`src/rtl/instr_loader_pkg.sv`:
```
// instr_loader_pkg: shared types and constants for the instruction loader.
// LOADER_CHECKSUM_EN adds the trailing-checksum state.
package instr_loader_pkg;

    localparam int HDR_BYTES      = 2;
    localparam int BYTES_PER_WORD = 4;
    localparam int WORD_W         = 32;
    localparam int CNT_W          = $clog2(BYTES_PER_WORD);

    typedef enum logic [2:0] {
        ST_IDLE,
        ST_HDR_HI,
        ST_HDR_LO,
        ST_DATA,
`ifdef LOADER_CHECKSUM_EN
        ST_CSUM,
`endif
        ST_FINISH
    } loader_state_t;

endpackage

```
`src/rtl/instr_mem_loader_byte_packer.sv`:
```
// byte_packer: big-endian 8->32 shift register with byte counter.
// LOADER_CHECKSUM_EN adds an XOR accumulator over packed bytes.
module byte_packer
    import instr_loader_pkg::*;
(
    input  logic              clk,
    input  logic              rst_n,
    input  logic              clr,
    input  logic              en,
    input  logic [7:0]        data,
    output logic [WORD_W-1:0] word,
    output logic              word_valid
`ifdef LOADER_CHECKSUM_EN
    ,
    output logic [7:0]        csum
`endif
);

    logic [WORD_W-9:0] shift_q;
    logic [CNT_W-1:0]  cnt_q;

    // Word as it stands once the byte currently offered lands.
    assign word       = {shift_q, data};
    assign word_valid = en && (cnt_q == CNT_W'(BYTES_PER_WORD - 1));

    // Shift accepted bytes in MSB-first; counter wraps after each word.
    always_ff @(posedge clk or negedge rst_n) begin
        if (!rst_n) begin
            shift_q <= '0;
            cnt_q   <= '0;
        end else if (clr) begin
            shift_q <= '0;
            cnt_q   <= '0;
        end else if (en) begin
            shift_q <= word[WORD_W-9:0];
            cnt_q   <= cnt_q + 1'b1;
        end
    end

`ifdef LOADER_CHECKSUM_EN
    // Running XOR of payload bytes for the trailing check byte.
    always_ff @(posedge clk or negedge rst_n) begin
        if (!rst_n) begin
            csum <= '0;
        end else if (clr) begin
            csum <= '0;
        end else if (en) begin
            csum <= csum ^ data;
        end
    end
`endif

endmodule

```
`src/rtl/instr_mem_loader.sv`:
```
// instr_mem_loader: byte stream to big-endian instruction-word writes.
// LOADER_CHECKSUM_EN enables a trailing XOR checksum byte.
module instr_mem_loader
    import instr_loader_pkg::*;
#(
    parameter int ADDR_W = 8
) (
    input  logic              clk,
    input  logic              rst_n,
    input  logic              start,
    input  logic              s_valid,
    input  logic [7:0]        s_data,
    output logic              s_ready,
    output logic              mem_we,
    output logic [ADDR_W-1:0] mem_addr,
    output logic [WORD_W-1:0] mem_wdata,
    output logic              busy,
    output logic              done,
    output logic              err,
    output logic [ADDR_W:0]   words_loaded
);

    localparam int DEPTH = 2 ** ADDR_W;

    loader_state_t     state_q;
    logic [7:0]        n_hi_q;
    logic [15:0]       n_words_q;
    logic [15:0]       n_full;
    logic [16:0]       wl_next;
    logic              fire;
    logic              last_word;
    logic              too_big;
    logic              pk_clr;
    logic              pk_en;
    logic [WORD_W-1:0] pk_word;
    logic              pk_word_valid;
`ifdef LOADER_CHECKSUM_EN
    logic [7:0]        pk_csum;
`endif

    assign fire      = s_valid & s_ready;
    assign n_full    = {n_hi_q, s_data};
    assign wl_next   = 17'(words_loaded) + 17'd1;
    assign last_word = (wl_next == 17'(n_words_q));
    assign too_big   = (17'(n_full) > 17'(DEPTH));
    assign pk_clr    = (state_q == ST_IDLE) && start;
    assign pk_en     = fire && (state_q == ST_DATA);

    byte_packer u_packer (
        .clk        (clk),
        .rst_n      (rst_n),
        .clr        (pk_clr),
        .en         (pk_en),
        .data       (s_data),
        .word       (pk_word),
        .word_valid (pk_word_valid)
`ifdef LOADER_CHECKSUM_EN
        ,
        .csum       (pk_csum)
`endif
    );

    // Load sequencer; every output is a register updated here.
    always_ff @(posedge clk or negedge rst_n) begin
        if (!rst_n) begin
            state_q      <= ST_IDLE;
            n_hi_q       <= '0;
            n_words_q    <= '0;
            s_ready      <= 1'b0;
            mem_we       <= 1'b0;
            mem_addr     <= '0;
            mem_wdata    <= '0;
            busy         <= 1'b0;
            done         <= 1'b0;
            err          <= 1'b0;
            words_loaded <= '0;
        end else begin
            mem_we <= 1'b0;
            done   <= 1'b0;
            unique case (state_q)
                ST_IDLE: begin
                    if (start) begin
                        err          <= 1'b0;
                        words_loaded <= '0;
                        busy         <= 1'b1;
                        s_ready      <= 1'b1;
                        state_q      <= ST_HDR_HI;
                    end
                end
                ST_HDR_HI: begin
                    if (fire) begin
                        n_hi_q  <= s_data;
                        state_q <= ST_HDR_LO;
                    end
                end
                ST_HDR_LO: begin
                    if (fire) begin
                        n_words_q <= n_full;
                        if (too_big) begin
                            err     <= 1'b1;
                            s_ready <= 1'b0;
                            busy    <= 1'b0;
                            done    <= 1'b1;
                            state_q <= ST_FINISH;
                        end else if (n_full == 16'd0) begin
`ifdef LOADER_CHECKSUM_EN
                            state_q <= ST_CSUM;
`else
                            s_ready <= 1'b0;
                            busy    <= 1'b0;
                            done    <= 1'b1;
                            state_q <= ST_FINISH;
`endif
                        end else begin
                            state_q <= ST_DATA;
                        end
                    end
                end
                ST_DATA: begin
                    if (pk_word_valid) begin
                        mem_we       <= 1'b1;
                        mem_addr     <= words_loaded[ADDR_W-1:0];
                        mem_wdata    <= pk_word;
                        words_loaded <= wl_next[ADDR_W:0];
                        if (last_word) begin
`ifdef LOADER_CHECKSUM_EN
                            state_q <= ST_CSUM;
`else
                            s_ready <= 1'b0;
                            busy    <= 1'b0;
                            done    <= 1'b1;
                            state_q <= ST_FINISH;
`endif
                        end
                    end
                end
`ifdef LOADER_CHECKSUM_EN
                ST_CSUM: begin
                    if (fire) begin
                        if (s_data != pk_csum) begin
                            err <= 1'b1;
                        end
                        s_ready <= 1'b0;
                        busy    <= 1'b0;
                        done    <= 1'b1;
                        state_q <= ST_FINISH;
                    end
                end
`endif
                ST_FINISH: begin
                    state_q <= ST_IDLE;
                end
                default: begin
                    state_q <= ST_IDLE;
                end
            endcase
        end
    end

endmodule
```
`config.mk`:
```
export PLATFORM = ihp-sg13g2
export DESIGN_NAME = instr_mem_loader
export DESIGN_NICKNAME = d
export VERILOG_FILES = /design/src/rtl/instr_loader_pkg.sv /design/src/rtl/instr_mem_loader_byte_packer.sv /design/src/rtl/instr_mem_loader.sv
export SDC_FILE = /design/constraint.sdc
export NUM_CORES = 1
export LEC_CHECK = 0
export BUFFER_PORTS_ARGS = -buffer_cell sg13g2_buf_2
export CAP_MARGIN = 10
export CORE_ASPECT_RATIO = 0.6
export CORE_UTILIZATION = 63
export CTS_BUF_LIST = sg13g2_buf_8
export DETAILED_ROUTE_END_ITERATION = 12
export PLACE_DENSITY = 0.89
export SYNTH_ARGS = -nofsm -noshare
export SYNTH_HDL_FRONTEND = slang
export SYNTH_HIERARCHICAL = 1
export SYNTH_SLANG_ARGS = --single-unit
```
`constraint.sdc`:
```
create_clock -name clk -period 3.35 [get_ports clk]
set_clock_uncertainty 0.1 [all_clocks]
set_input_delay 0 -clock clk [delete_from_list [all_inputs] [get_ports clk]]
set_output_delay 0 -clock clk [all_outputs]
set_load 0.01 [all_outputs]
```
==> results.cfg, run 1 <==
[final_layout]
antenna_cells = 0
stdcell_count = 520
num-fill-cells = 507
nNetsFinal = 528
drive_gt1_share_pct = 22.1
area_growth_pct = 11.6

[yosys]
syn_area_per_cell_um2 = 22.0
ys.flop_type = dfrbpq_1
syn_inst = 404
synth.cell_area_um2 = 8870
synth.most_common_cell = dfrbpq_1
synth.top_cell.area_share_pct = 58.5
ys_seq_area_share_pct = 58.5
ys_top_cells_by_count = dfrbpq_1, mux2_1, nand2_1
yosys_warnings = 4
yosysUniqueCellTypes = 35
synthTopCellsByArea = dfrbpq_1, mux2_1, a21oi_2, nand2_1, nand2b_1
synth_area_leader_cell = dfrbpq_1
synth_fp_nets = 416
yosys_register_bits = 106

[detailed_routing]
detail_route.first_pass.iterations = 4
drc = 0
wirelength_um = 15400
drt_iter0_drc = 236
routedWlPerCell_um = 29.7
viasPerCell = 6.51
vias = 3383
ant_nets = 0

[floorplan]
die_w_um = 188
ios = 66
fp.dieArea_um2 = 23900
start_util_pct = 66.8
core_area_um2 = 13300
tap_cells = 0
rows = 23
die_y_um = 127

[timing]
final_hold_viol_count = 0
fmax_mhz = 447
slew_violations = 0
rsz0062_at_grt = no
drv_fanout = 1
setup_viol = 0
setup_tns_ps = 0
worst_slew_margin_rel_pct = 80.7
min_period_ps = 2240
period_share_pct = 66.8
tightest_slew_ps = 485

[critical_path]
cp_num_buf_inv = 4
cp_cell_sequence = and2_1 -> nand2b_1 -> nor2_1 -> and3_1 -> nand2_2 -> inv_4 -> buf_1 -> buf_1 -> nor2_2 -> buf_1 -> o21ai_1 -> o21ai_1
critPathCaptureType = register
critical_path_peak_fanout = 8
crit_family = simple AND/OR/NAND/NOR gates
cp_common_cell = buf_1
path_class = reg2reg
critical_path_cell_count = 12
cp.required_ps = 3360
worst_r2r_path_depth = 12
critPathMaxStageDelay_ps = 270
start_kind = register
cp.arrival_ps = 2240
cp_slowest_cell = nor2_1

[cts]
cts_root_buf = buf_8
clockBufferDepth = 2
cts_tree = built
cts.sinks = 106
htreeDepth = 4
cts.clk_slew.worst_paths_ps = 30
cts_resized = 0
cts_buffers = 17
insertion_delay_ps = 230

[global_routing]
grt_max_degree = 17
grt_pass1_wl_um = 24500
overflow = 0
grtUsageTotal_pct = 9.09
antenna_found_initial = 0
grt_pass1_vias = 3590

[placed_design]
place_congestion = 0.558
dpl.cell_count = 486
dp_hpwl_um = 11600
io_buffers = 65

[flow_run]
drv_cap = 0

[power_and_ir_drop]
p_leak_nw = 287
power_density_nw_per_um2 = 329
ir_drop_uv = 3090

[status]
status = finished, violations left
violations = max-fanout violations

[hold_path]
holdPathStages = 2
holdCritPathClass = reg2reg
[stage by stage]
| step | total power [W] | hold slack [ps] | cell area [um2] | util, % | worst slack (ps) |
|---|---|---|---|---|---|
| 6_report | 0.00326 | 187 | 9900 | 74.6 | 1110 |
| 5_1_grt | 0.00338 | 210 | 9900 | 74.6 | 940 |
| 4_1_cts | 0.00326 | 186 | 9900 | 74.6 | 1160 |
| 3_5_place_dp | 0.00259 | 122 | 9290 | 70.0 | 1170 |
| 3_3_place_gp | 0.00256 | 121 | 9290 | 70.0 | 1320 |
| 2_1_floorplan | 0.00248 | -4.43 | 8870 | - | 1630 |
[worst register-to-register path: stages, from the launching register on]
cell and delay [ps]:
dfrbpq_1 240, and2_1 140, nand2b_1 90, nor2_1 270, and3_1 220, nand2_2 110
inv_4 80, buf_1 160, buf_1 240, nor2_2 110, buf_1 170, o21ai_1 140
o21ai_1 60
[flip-flops by register name, indices dropped and copies added (netlist names)]
register,flops
state_q,3
done,1
busy,1
n_hi_q,8
err,1
u_packer/cnt_q,2
n_words_q,16
mem_wdata,32
mem_we,1
words_loaded,9
u_packer/shift_q,24
mem_addr,8
[repair_timing]
item / in CTS / in global routing
setup buffers: 0 / 0
hold endpoints to repair: 35 / 0
hold buffers: 11 / 0
[cell type report]
cell class              count  area (um2)  area share, %
inverters                   9        54.4          0.550
multi-input cells         261        3130           31.6
repair buffers            121        1100           11.1
clock inverters             6        32.7          0.330
clock buffers              17         401           4.05
flip-flops and latches    106        5190           52.4
[cells by family (layout without fill, tap and decap cells)]
group	after synthesis	after routing	share of synthesized area (%)
AOI/OAI and AO/OA	63	63	8.06
xor gates and xnor gates	10	10	1.64
buffers and inverters	37	153	6.22
and+or+nand+nor	125	125	12.7
muxes	63	63	12.9
DFF	106	106	58.5
[per-layer routing]
metal,GRT usage (%),vias to the layer above,routed length (um)
Metal1,-,1708,-
Metal2,21.9,1574,7650
Metal3,15.2,97,7320
Metal4,0.116,4,423
Metal5,0,-,53
[cell usage in the layout (no fill, tap or decap)]
cell           count
nand2b_1          30
or2_1              1
a21oi_2           24
xor2_1             3
nand4_1            5
dfrbpq_1         106
nand3b_1           1
or3_1              1
inv_1             14
dlygate4sd3_1     11
and3_2             1
o21ai_1           21
and3_1             2
nor2b_1            6
and4_1             1
buf_1             45
or2_2              1
inv_4              1
nand2_2            2
nor3_1             5
a22oi_1            1
and2_1             3
xnor2_1            7
buf_2             65
a221oi_1           2
nand3_1            7
a21oi_1           15
nor2_2             2
nor2_1             7
mux2_1            63
nand2_1           39
nor3_2             2
buf_8             17
nor4_1             9
[path summary, 6_finish.rpt]
kind	end	slack (ps)	start
max in group asynchronous	u_packer/shift_q[3]	1960	rst_n
setup reg to reg	words_loaded[8]	1110	state_q[1]
hold reg to reg	mem_addr[5]	190	mem_addr[5]
setup / recovery	words_loaded[8]	1110	state_q[1]
hold / removal	mem_addr[5]	190	mem_addr[5]
min in group asynchronous	n_hi_q[0]	250	rst_n
[power breakdown]
group	internal, W	switching (W)
Combinational	0.000227	0.000231
Clock	0.000375	0.000294
Sequential	0.00201	0.000120
(Power assumes the default switching activity.)
==> run 2: changes to the inputs <==
--- a/config.mk
+++ b/config.mk
@@ -8,10 +8,10 @@
 export BUFFER_PORTS_ARGS = -buffer_cell sg13g2_buf_2
 export CAP_MARGIN = 10
 export CORE_ASPECT_RATIO = 0.6
-export CORE_UTILIZATION = 63
+export CORE_UTILIZATION = 53
 export CTS_BUF_LIST = sg13g2_buf_8
 export DETAILED_ROUTE_END_ITERATION = 12
-export PLACE_DENSITY = 0.89
+export PLACE_DENSITY = 0.79
 export SYNTH_ARGS = -nofsm -noshare
 export SYNTH_HDL_FRONTEND = slang
 export SYNTH_HIERARCHICAL = 1
==> constraint.sdc (replaced) <==
create_clock -name clk -period 1.85 [get_ports clk]
set_clock_uncertainty 0.1 [all_clocks]
set_input_delay 0 -clock clk [delete_from_list [all_inputs] [get_ports clk]]
set_output_delay 0 -clock clk [all_outputs]
set_load 0.01 [all_outputs]
==> run 2 against run 1 <==
Compared with the run above:
- the flow still finishes with violations (max-fanout violations)
- combinational power increased by 75%
- wire length shrank 6.5%
- final cell count is 0.77% higher
- sequential share of layout area shrank 0.23 points
- clock-buffer cell count did not move
- global-route usage down 1.7 points
- power increased by 81%
==> results.cfg, run 2 (synthesis results as in run 1) <==
[detailed_routing]
wl_metal4_um = 116
wirelength_um = 14400
drt_iter0_drc = 149
vias = 3267
drt-metal2-wl_um = 7340
ant_nets = 0
detail_route.first_pass.iterations = 4
routedWlPerCell_um = 27.6
viasPerCell = 6.23
drc = 0
metal3WireLength_um = 6950

[cts]
htreeDepth = 4
cts_buffers = 17
cts.sinks = 106
cts_root_buf = buf_8
insertion_delay_ps = 230
clockBufferDepth = 2
cts_tree = built
cts.clk_slew.worst_paths_ps = 30

[floorplan]
fp.dieArea_um2 = 27300
die_y_um = 135
ios = 66
die_w_um = 202
core_area_um2 = 16400
start_util_pct = 54.2
rows = 26
tap_cells = 0

[global_routing]
grt_max_degree = 17
overflow = 0
antenna_found_initial = 0
grtUsageTotal_pct = 7.36
grt_pass1_wl_um = 23000
grt_pass1_vias = 3450

[critical_path]
critPathCaptureType = register
r2r-start = state_q[0]
start_kind = register
timing.rr.end = busy
cp.required_ps = 1870
rrSetupSlack_ps = 170
path_class = reg2reg
critical_path_peak_fanout = 6
cp.arrival_ps = 1700
worst_r2r_path_depth = 10

[placed_design]
dp_hpwl_um = 11100
io_buffers = 65
place_congestion = 0.509

[final_layout]
utilization_pct = 60.8
final_common_cell = dfrbpq_1
largest_reg_flops = 32
nNetsFinal = 532
area_growth_pct = 12.2
num-fill-cells = 782
antenna_cells = 0
largest-register = mem_wdata
layout_top_registers = mem_wdata x32, u_packer/shift_q x24, n_words_q x16
mostFrequentLayoutCells = dfrbpq_1, buf_2, mux2_1
drive_gt1_share_pct = 23.7

[power_and_ir_drop]
p_sw_w = 0.00115
sw_frac_of_total_pct = 19.5
pwr-share-comb_pct = 13.6
ir_drop_uv = 12500
p_seq_share_pct = 65.7
clock_power_share_pct = 20.7
p_leak_nw = 471
internal_power_w = 0.00475
power_density_nw_per_um2 = 592

[hold_path]
holdCritPathClass = in2reg
holdPathEnd = state_q[0]
worstHoldStart = start
holdPathStages = 6

[timing]
final_hold_viol_count = 0
drv_fanout = 1
rsz0062_at_grt = no
setup_tns_ps = 0
setup_viol = 0
period_share_pct = 90.8
slew_violations = 0
worst_slew_margin_rel_pct = 85.0
min_period_ps = 1680
fmax_mhz = 595
tightest_slew_ps = 375

[flow_run]
drv_cap = 0

[status]
status = finished, violations left
violations = max-fanout violations
## run 2: cell types whose count changed in the layout (fill, tap and decap cells not counted), sizes merged
| cell | before | now |
|---|---|---|
| buf | 127 | 132 |
| dlygate4sd3 | 11 | 10 |
## run 2: how the worst max path moves through the flow
stage                from  endpoint  depth (start not counted)
2_1_floorplan  state_q[0]      busy                         12
3_3_place_gp   state_q[0]      busy                         10
3_5_place_dp   state_q[0]      busy                         10
4_1_cts        state_q[0]      busy                         10
5_1_grt        state_q[0]      busy                         10
6_report       state_q[0]      busy                         10
## run 2: power groups by stage
stage | clock [W] | combinational [W] | sequential, W
2_1_floorplan | 0 | 0.000664 | 0.00382
5_1_grt | 0.00132 | 0.000876 | 0.00391
3_3_place_gp | 0 | 0.000752 | 0.00389
6_report | 0.00122 | 0.000800 | 0.00388
3_5_place_dp | 0 | 0.000779 | 0.00390
4_1_cts | 0.00124 | 0.000796 | 0.00387
## run 2: stage by stage
step           power, W  cell area (um2)  setup slack, ps  cells  hold WS (ps)
6_report        0.00589             9950              170    524          65.2
3_3_place_gp    0.00464             9350              289    490           120
3_5_place_dp    0.00468             9350              201    490           124
5_1_grt         0.00611             9950             22.3    524          82.8
2_1_floorplan   0.00448             8870              126    404         -4.43
4_1_cts         0.00590             9940              190    523          44.7
## run 2: final cells by class
class                      instances  area [um2]  share of cell area, %
clock buffer                      17         401                   4.03
sequential                       106        5200                   52.2
multi-input combinational        261        3130                   31.4
clock inverter                     6        32.7                  0.328
timing repair buffer             125        1140                   11.5
inverter                           9        54.4                  0.547
## run 2: repair_timing
action                                  4_1_cts  5_1_grt
setup buffers                                 0        1
endpoints found under the hold margin        35        0
hold buffers                                 10        0
endpoints found under the setup margin        0        1
resized for setup                             0        2
## run 2: critical path: stages (launching register included)
cell	delay, ps
dfrbpq_2	210
and2_1	130
nand2b_1	90
nor2_1	90
and3_1	160
inv_1	40
nor4_1	140
nand4_1	160
nor4_1	170
nand3_1	160
nor2b_1	110
## run 2: per-layer routing
metal / track usage, % / share of wire [%] / up-vias
Metal2: 17.8 / 51 / 1503
Metal5: 0 / 0.21 / -
Metal3: 12.4 / 48 / 43
Metal1: - / - / 1717
Metal4: 0 / 0.80 / 4
